==> config.mk <==
export PLATFORM = ihp-sg13g2
export DESIGN_NAME = ls_issue_sched_flat
export DESIGN_NICKNAME = d
export VERILOG_FILES = /design/src/rtl/ls_issue_sched_if.sv /design/src/rtl/ls_issue_sched.sv /design/src/flat_wrapper.sv
export SDC_FILE = /design/constraint.sdc
export NUM_CORES = 1
export LEC_CHECK = 0
export BUFFER_PORTS_ARGS = -buffer_cell sg13g2_buf_4
export CAP_MARGIN = 20
export CORE_MARGIN = 24
export CORE_UTILIZATION = 45
export DETAILED_ROUTE_END_ITERATION = 8
export PLACE_DENSITY = 0.74
export SLEW_MARGIN = 5
export SYNTH_ARGS = -nofsm -noshare
export SYNTH_HDL_FRONTEND = slang
export SYNTH_SLANG_ARGS = --single-unit
==> constraint.sdc <==
create_clock -name clk -period 2.55 [get_ports clk]
set_input_delay 0.255 -clock clk [delete_from_list [all_inputs] [get_ports clk]]
set_output_delay 0.255 -clock clk [all_outputs]
set_load 0.05 [all_outputs]
==> src/rtl/ls_issue_sched_if.sv <==
// Bundle of the LSQ, data-cache and CDB signals around the load/store issue scheduler.
// master: scheduler side. slave: environment side (LSQ, data cache, CDB arbiter).
interface ls_issue_sched_if #(
    parameter int unsigned TAGW = 6
);
    // LSQ -> scheduler
    logic            lsq_valid;
    logic            lsq_ready;
    logic            lsq_opcode;
    logic [31:0]     lsq_address;
    logic [31:0]     lsq_data;
    logic [TAGW-1:0] lsq_tag;
    // Scheduler <-> data cache
    logic            dc_req;
    logic            dc_ready;
    logic            dc_opcode;
    logic [31:0]     dc_address;
    logic [31:0]     dc_data;
    logic [TAGW-1:0] dc_tag;
    logic            dc_done;
    logic [31:0]     dc_data_in;
    logic [TAGW-1:0] dc_tag_in;
    logic            dc_ack;
    // Scheduler -> CDB
    logic            cdb_req;
    logic            cdb_grant;
    logic [31:0]     cdb_data;
    logic [TAGW-1:0] cdb_tag;
    // Status
    logic            tag_err;
    logic [15:0]     ld_count;
    logic [15:0]     st_count;

    modport master (
        input  lsq_valid, lsq_opcode, lsq_address, lsq_data, lsq_tag,
        output lsq_ready,
        output dc_req, dc_opcode, dc_address, dc_data, dc_tag, dc_ack,
        input  dc_ready, dc_done, dc_data_in, dc_tag_in,
        output cdb_req, cdb_data, cdb_tag,
        input  cdb_grant,
        output tag_err, ld_count, st_count
    );

    modport slave (
        output lsq_valid, lsq_opcode, lsq_address, lsq_data, lsq_tag,
        input  lsq_ready,
        input  dc_req, dc_opcode, dc_address, dc_data, dc_tag, dc_ack,
        output dc_ready, dc_done, dc_data_in, dc_tag_in,
        input  cdb_req, cdb_data, cdb_tag,
        output cdb_grant,
        input  tag_err, ld_count, st_count
    );
endinterface

==> src/rtl/ls_issue_sched.sv <==
// Load/store issue scheduler: in-order buffer between the LSQ and the data cache.
// Issues one op at a time, waits for completion, broadcasts load results on the CDB
// and acknowledges the cache. Stores complete without a broadcast.
// Optional completion counters are enabled with the macro LS_ISSUE_STAT_EN.
module ls_issue_sched #(
    parameter int unsigned DEPTH = 4,
    parameter int unsigned TAGW  = 6
) (
    input logic              clk,
    input logic              reset,
    ls_issue_sched_if.master bus
);
    localparam int unsigned AW = $clog2(DEPTH);
    localparam logic [AW:0] FullCnt = (AW+1)'(DEPTH);

    typedef struct packed {
        logic            op;
        logic [31:0]     addr;
        logic [31:0]     data;
        logic [TAGW-1:0] tag;
    } entry_t;

    typedef enum logic [2:0] {StIdle, StReq, StWait, StBcast, StAck} state_e;

    state_e          state_q, state_d;
    entry_t          mem_q [DEPTH];
    entry_t          head;
    logic [AW-1:0]   wr_ptr_q, rd_ptr_q;
    logic [AW:0]     count_q;
    logic            push, pop;
    logic            dc_req, cdb_req, dc_ack;
    logic            dc_op_q;
    logic [31:0]     dc_addr_q, dc_data_q, cdb_data_q;
    logic [TAGW-1:0] dc_tag_q, cdb_tag_q;
    logic            tag_err_q;

    // Ready only from the registered count so it never combinationally depends on a pop
    assign bus.lsq_ready = (count_q != FullCnt);
    assign push          = bus.lsq_valid && bus.lsq_ready;
    assign head          = mem_q[rd_ptr_q];

    // Buffer storage; data needs no reset, validity is tracked by count_q
    always_ff @(posedge clk) begin
        if (push) begin
            mem_q[wr_ptr_q] <= {bus.lsq_opcode, bus.lsq_address, bus.lsq_data, bus.lsq_tag};
        end
    end

    // Circular buffer pointers and occupancy
    always_ff @(posedge clk) begin
        if (reset) begin
            wr_ptr_q <= '0;
            rd_ptr_q <= '0;
            count_q  <= '0;
        end else begin
            if (push) wr_ptr_q <= wr_ptr_q + AW'(1);
            if (pop)  rd_ptr_q <= rd_ptr_q + AW'(1);
            if (push && !pop) begin
                count_q <= count_q + (AW+1)'(1);
            end else if (!push && pop) begin
                count_q <= count_q - (AW+1)'(1);
            end
        end
    end

    // FSM state register
    always_ff @(posedge clk) begin
        if (reset) begin
            state_q <= StIdle;
        end else begin
            state_q <= state_d;
        end
    end

    // Next-state logic and state-decoded handshake outputs
    always_comb begin
        state_d = state_q;
        pop     = 1'b0;
        dc_req  = 1'b0;
        cdb_req = 1'b0;
        dc_ack  = 1'b0;
        unique case (state_q)
            StIdle: begin
                if (count_q != '0) begin
                    pop     = 1'b1;
                    state_d = StReq;
                end
            end
            StReq: begin
                dc_req = 1'b1;
                if (bus.dc_ready) state_d = StWait;
            end
            StWait: begin
                if (bus.dc_done) state_d = dc_op_q ? StAck : StBcast;
            end
            StBcast: begin
                cdb_req = 1'b1;
                if (bus.cdb_grant) state_d = StAck;
            end
            StAck: begin
                dc_ack  = 1'b1;
                state_d = StIdle;
            end
            default: state_d = StIdle;
        endcase
    end

    // Issue/result registers and the sticky tag-mismatch flag
    always_ff @(posedge clk) begin
        if (reset) begin
            dc_op_q    <= 1'b0;
            dc_addr_q  <= '0;
            dc_data_q  <= '0;
            dc_tag_q   <= '0;
            cdb_data_q <= '0;
            cdb_tag_q  <= '0;
            tag_err_q  <= 1'b0;
        end else begin
            if (pop) begin
                dc_op_q   <= head.op;
                dc_addr_q <= head.addr;
                dc_data_q <= head.data;
                dc_tag_q  <= head.tag;
            end
            // dc_done is only meaningful while an op is outstanding
            if (state_q == StWait && bus.dc_done) begin
                if (!dc_op_q) begin
                    cdb_data_q <= bus.dc_data_in;
                    cdb_tag_q  <= bus.dc_tag_in;
                end
                if (bus.dc_tag_in != dc_tag_q) tag_err_q <= 1'b1;
            end
        end
    end

    assign bus.dc_req     = dc_req;
    assign bus.dc_opcode  = dc_op_q;
    assign bus.dc_address = dc_addr_q;
    assign bus.dc_data    = dc_data_q;
    assign bus.dc_tag     = dc_tag_q;
    assign bus.dc_ack     = dc_ack;
    assign bus.cdb_req    = cdb_req;
    assign bus.cdb_data   = cdb_data_q;
    assign bus.cdb_tag    = cdb_tag_q;
    assign bus.tag_err    = tag_err_q;

`ifdef LS_ISSUE_STAT_EN
    logic [15:0] ld_count_q, st_count_q;

    // Saturating completion counters, bumped once per acknowledged op
    always_ff @(posedge clk) begin
        if (reset) begin
            ld_count_q <= '0;
            st_count_q <= '0;
        end else if (state_q == StAck) begin
            if (!dc_op_q && ld_count_q != 16'hFFFF) ld_count_q <= ld_count_q + 16'd1;
            if (dc_op_q && st_count_q != 16'hFFFF)  st_count_q <= st_count_q + 16'd1;
        end
    end

    assign bus.ld_count = ld_count_q;
    assign bus.st_count = st_count_q;
`else
    assign bus.ld_count = '0;
    assign bus.st_count = '0;
`endif
endmodule
==> src/flat_wrapper.sv <==
// flat-port wrapper written by rule: the top's interface ports become plain ports
module ls_issue_sched_flat 
#(
    parameter int unsigned DEPTH = 4,
    parameter int unsigned TAGW  = 6
)
  (clk, reset, bus_lsq_valid, bus_lsq_opcode, bus_lsq_address, bus_lsq_data, bus_lsq_tag, bus_lsq_ready, bus_dc_req, bus_dc_opcode, bus_dc_address, bus_dc_data, bus_dc_tag, bus_dc_ack, bus_dc_ready, bus_dc_done, bus_dc_data_in, bus_dc_tag_in, bus_cdb_req, bus_cdb_data, bus_cdb_tag, bus_cdb_grant, bus_tag_err, bus_ld_count, bus_st_count);
  ls_issue_sched_if #(.TAGW(TAGW)) bus_i ();
  input logic clk;
  input logic reset;
  input wire logic [$bits(bus_i.lsq_valid)-1:0] bus_lsq_valid;
  input wire logic [$bits(bus_i.lsq_opcode)-1:0] bus_lsq_opcode;
  input wire logic [$bits(bus_i.lsq_address)-1:0] bus_lsq_address;
  input wire logic [$bits(bus_i.lsq_data)-1:0] bus_lsq_data;
  input wire logic [$bits(bus_i.lsq_tag)-1:0] bus_lsq_tag;
  output wire logic [$bits(bus_i.lsq_ready)-1:0] bus_lsq_ready;
  output wire logic [$bits(bus_i.dc_req)-1:0] bus_dc_req;
  output wire logic [$bits(bus_i.dc_opcode)-1:0] bus_dc_opcode;
  output wire logic [$bits(bus_i.dc_address)-1:0] bus_dc_address;
  output wire logic [$bits(bus_i.dc_data)-1:0] bus_dc_data;
  output wire logic [$bits(bus_i.dc_tag)-1:0] bus_dc_tag;
  output wire logic [$bits(bus_i.dc_ack)-1:0] bus_dc_ack;
  input wire logic [$bits(bus_i.dc_ready)-1:0] bus_dc_ready;
  input wire logic [$bits(bus_i.dc_done)-1:0] bus_dc_done;
  input wire logic [$bits(bus_i.dc_data_in)-1:0] bus_dc_data_in;
  input wire logic [$bits(bus_i.dc_tag_in)-1:0] bus_dc_tag_in;
  output wire logic [$bits(bus_i.cdb_req)-1:0] bus_cdb_req;
  output wire logic [$bits(bus_i.cdb_data)-1:0] bus_cdb_data;
  output wire logic [$bits(bus_i.cdb_tag)-1:0] bus_cdb_tag;
  input wire logic [$bits(bus_i.cdb_grant)-1:0] bus_cdb_grant;
  output wire logic [$bits(bus_i.tag_err)-1:0] bus_tag_err;
  output wire logic [$bits(bus_i.ld_count)-1:0] bus_ld_count;
  output wire logic [$bits(bus_i.st_count)-1:0] bus_st_count;
  assign bus_i.lsq_valid = bus_lsq_valid;
  assign bus_i.lsq_opcode = bus_lsq_opcode;
  assign bus_i.lsq_address = bus_lsq_address;
  assign bus_i.lsq_data = bus_lsq_data;
  assign bus_i.lsq_tag = bus_lsq_tag;
  assign bus_lsq_ready = bus_i.lsq_ready;
  assign bus_dc_req = bus_i.dc_req;
  assign bus_dc_opcode = bus_i.dc_opcode;
  assign bus_dc_address = bus_i.dc_address;
  assign bus_dc_data = bus_i.dc_data;
  assign bus_dc_tag = bus_i.dc_tag;
  assign bus_dc_ack = bus_i.dc_ack;
  assign bus_i.dc_ready = bus_dc_ready;
  assign bus_i.dc_done = bus_dc_done;
  assign bus_i.dc_data_in = bus_dc_data_in;
  assign bus_i.dc_tag_in = bus_dc_tag_in;
  assign bus_cdb_req = bus_i.cdb_req;
  assign bus_cdb_data = bus_i.cdb_data;
  assign bus_cdb_tag = bus_i.cdb_tag;
  assign bus_i.cdb_grant = bus_cdb_grant;
  assign bus_tag_err = bus_i.tag_err;
  assign bus_ld_count = bus_i.ld_count;
  assign bus_st_count = bus_i.st_count;
  ls_issue_sched #(.DEPTH(DEPTH), .TAGW(TAGW)) u_core (.clk(clk), .reset(reset), .bus(bus_i));
endmodule
==> results.toml <==
[hold_path]
hp-class = "in2reg"

[setup_path]
path_class = "reg2reg"
arrival_ps = 1840
crit_chain = "nor2_2, a21oi_2, nand3b_1, buf_2, buf_1, mux2_1"
cp_max_fo = 8
required_ps = 2770
cpMaxStageDelayCell = "nand3b_1"
path_buf_inv = 2
cpPeakStageDelay_ps = 330
end_kind = "flip-flop"
cp_top_family = "buffers and inverters"
start_kind = "flip-flop"

[floorplanning]
tap_cells = 0
dieWidth_microns = 321
row_count = 71
dieArea_sq_um = 103000
die_h_microns = 321
pin_count = 261
core-area_sq_um = 73300
initial_utilization_pct = 45.9

[timing]
tightest_slew_ps = 434
period_minus_slack_ps = 1620
setup_slack_ps = 932
setup_tns_ps = 0
slew-limit-headroom_pct = 82.7
hold_ws_ps = 82.3
fin_skew_ps = 6.52
fin_crit_sh_pct = 63.5
setup_viol = 0
hold_viol = 0
drv_fanout = 0
rsz0062_at_grt = "false"
fmaxAchievable_ghz = 0.618
final_max_slew_viol_count = 0

[global_route]
grt_start_max_net_pins = 9
first_global_vias = 12100
grt_pass1_wl_microns = 91700
grt_use_total_pct = 7.63
antenna_found_initial = 0
grt-ovfl-total = 0

[place]
io_buffers = 228
pre_cts_ws_ps = 800
hpwl_microns = 48000
placed_area_sq_um = 38600
gp_congestion = 0.577

[route]
vias_per_cell = 5.39
dr.pass1.iters = 4
wl_per_cell_microns = 30.1
drc_errors = 0
metal3_length_microns = 27300
detail-route-antenna-nets = 0
wl_metal2_microns = 33600
via_count = 10900
drt_iter0_markers = 402
metal4_length_microns = 197
routed_wl_microns = 61100

[finish]
final_cell_area_sq_um = 41300
drive_gt1_share_pct = 15.7
fin_util_pct = 56.4
antenna_cells = 0
fillers = 3636
final_cell_mix = "404 x dfrbpq_1, 404 x tiehi, 287 x mux2_1"
final_nets = 2139
syn_to_final_growth_pct = 22.8

[pwr]
p_leak_nw = 2320
peakVddDrop_mv = 4.73
powerDensity_nw_per_um2 = 516

[clocking]
cts-resized-gates = 0
worstSkewPairLatency_ps = 340
root_buffer = "buf_8"
cts_hold_buf = 0
clock_path_buffers = 3
htree_levels = 3
tritoncts = "done"
cts-buffers-inserted = 60
clkSlewWorstSetupHoldPaths_ps = 30
cts.sinks = 404
postCtsSetupBuffers = 0

[synthesis]
yosysSeqAreaShare_pct = 58.8
synthCells = 1294
yosysTopAreaCell = "dfrbpq_1"
syn_area_sq_um = 33600
ys_ff_latch = 404
ys_warn_count = 1
synth.avg_cell_area_sq_um = 26.0
ys_types = 34
ys_top_cells_by_area = "dfrbpq_1 59%, mux2_1 15%, mux4_1 8.0%, nand2_1 4.8%, buf_16 4.2%"
synth_top_area_share_pct = 58.8

[outcome]
status = "completed"

[flow_run]
drv_cap = 0
## cells in the mapped netlist, drive strengths merged
cell,n
dfrbpq,404
mux2,287
nand2,223
buf,125
a21oi,112
mux4,71
nor2,12
nor3,10
inv,8
xnor2,7
o21ai,6
nor4,4
a221oi,3
nand2b,3
nand3,3
nand4,3
and2,2
nor2b,2
or3,2
xor2,2
and3,1
nand3b,1
or2,1
tiehi,1
tielo,1
## cells by family after synthesis
group / count (synthesis) / synth area share (%)
mux: 358 / 23.5
xor+xnor: 9 / 0.388
buf+inv: 133 / 7.75
other cells: 2 / 0.0431
simple gates: 267 / 6.15
compound gates: 121 / 3.33
flops: 404 / 58.8
## per-stage QoR
| step | power, mW | instances |
|---|---|---|
| after floorplan | 15.1 | 1728 |
| after global placement | 16.1 | 1962 |
| after detailed placement | 16.2 | 1962 |
| after CTS | 21.5 | 2028 |
| after global routing | 22.1 | 2028 |
| final | 21.3 | 2028 |
## worst paths after layout
check | start | endpoint | slack (ps) | cells after the start
worst max-delay path | u_core.count_q[1]$_SDFFE_PP0P_ | u_core.mem_q[1][34]$_DFFE_PP_ | 930 | 6
worst max register to register | u_core.count_q[1]$_SDFFE_PP0P_ | u_core.mem_q[1][34]$_DFFE_PP_ | 930 | 6
worst min register to register | u_core.bus.cdb_data[2]$_SDFFE_PP0P_ | u_core.bus.cdb_data[2]$_SDFFE_PP0P_ | 300 | 2
worst min-delay path | bus_dc_data_in[29] | u_core.bus.cdb_data[29]$_SDFFE_PP0P_ | 80 | 3
## layout make-up
class / instances / area (sq um) / share of cell area (%)
repair buffers: 359 / 4320 / 10.5
multi-input cells: 755 / 11200 / 27.2
tie cells: 436 / 3160 / 7.66
flip-flops and latches: 404 / 19800 / 47.9
inverters: 8 / 45.4 / 0.110
clock buffers: 65 / 2750 / 6.66
clock inverters: 1 / 10.9 / 0.0263
## routing by layer
metal   up-vias  global-route usage (%)  part of all wire [%]
Metal5        -                       0                0.0098
Metal4        2                       0                  0.32
Metal3       49                    12.4                    45
Metal2     4923                    18.8                    55
Metal1     5967                       -                     -
## worst reg2reg max path: stages (launching register included)
cell      delay [ps]
dfrbpq_1         260
nor2_2            80
a21oi_2          130
nand3b_1         330
buf_2            240
buf_1            260
mux2_1           200
## state kept, by name (all words and copies together) (netlist names)
| signal | flops |
|---|---|
| u_core.mem_q | 284 |
| u_core.state_q | 3 |
| u_core.bus.dc_tag | 6 |
| u_core.bus.dc_data | 32 |
| u_core.count_q | 3 |
| u_core.bus.cdb_tag | 6 |
| u_core.bus.cdb_data | 32 |
| u_core.bus.dc_address | 32 |
| u_core.bus.dc_opcode | 1 |
| u_core.rd_ptr_q | 2 |
| u_core.bus.tag_err | 1 |
| u_core.wr_ptr_q | 2 |
## power by group
group / total (mW) / switching (mW) / internal, mW
clock network: 5.27 / 1.84 / 3.43
logic: 4.48 / 2.13 / 2.35
registers: 11.6 / 0.647 / 10.9
total: 21.3 / 4.62 / 16.7
No activity file was read; power rests on OpenSTA's default activity.
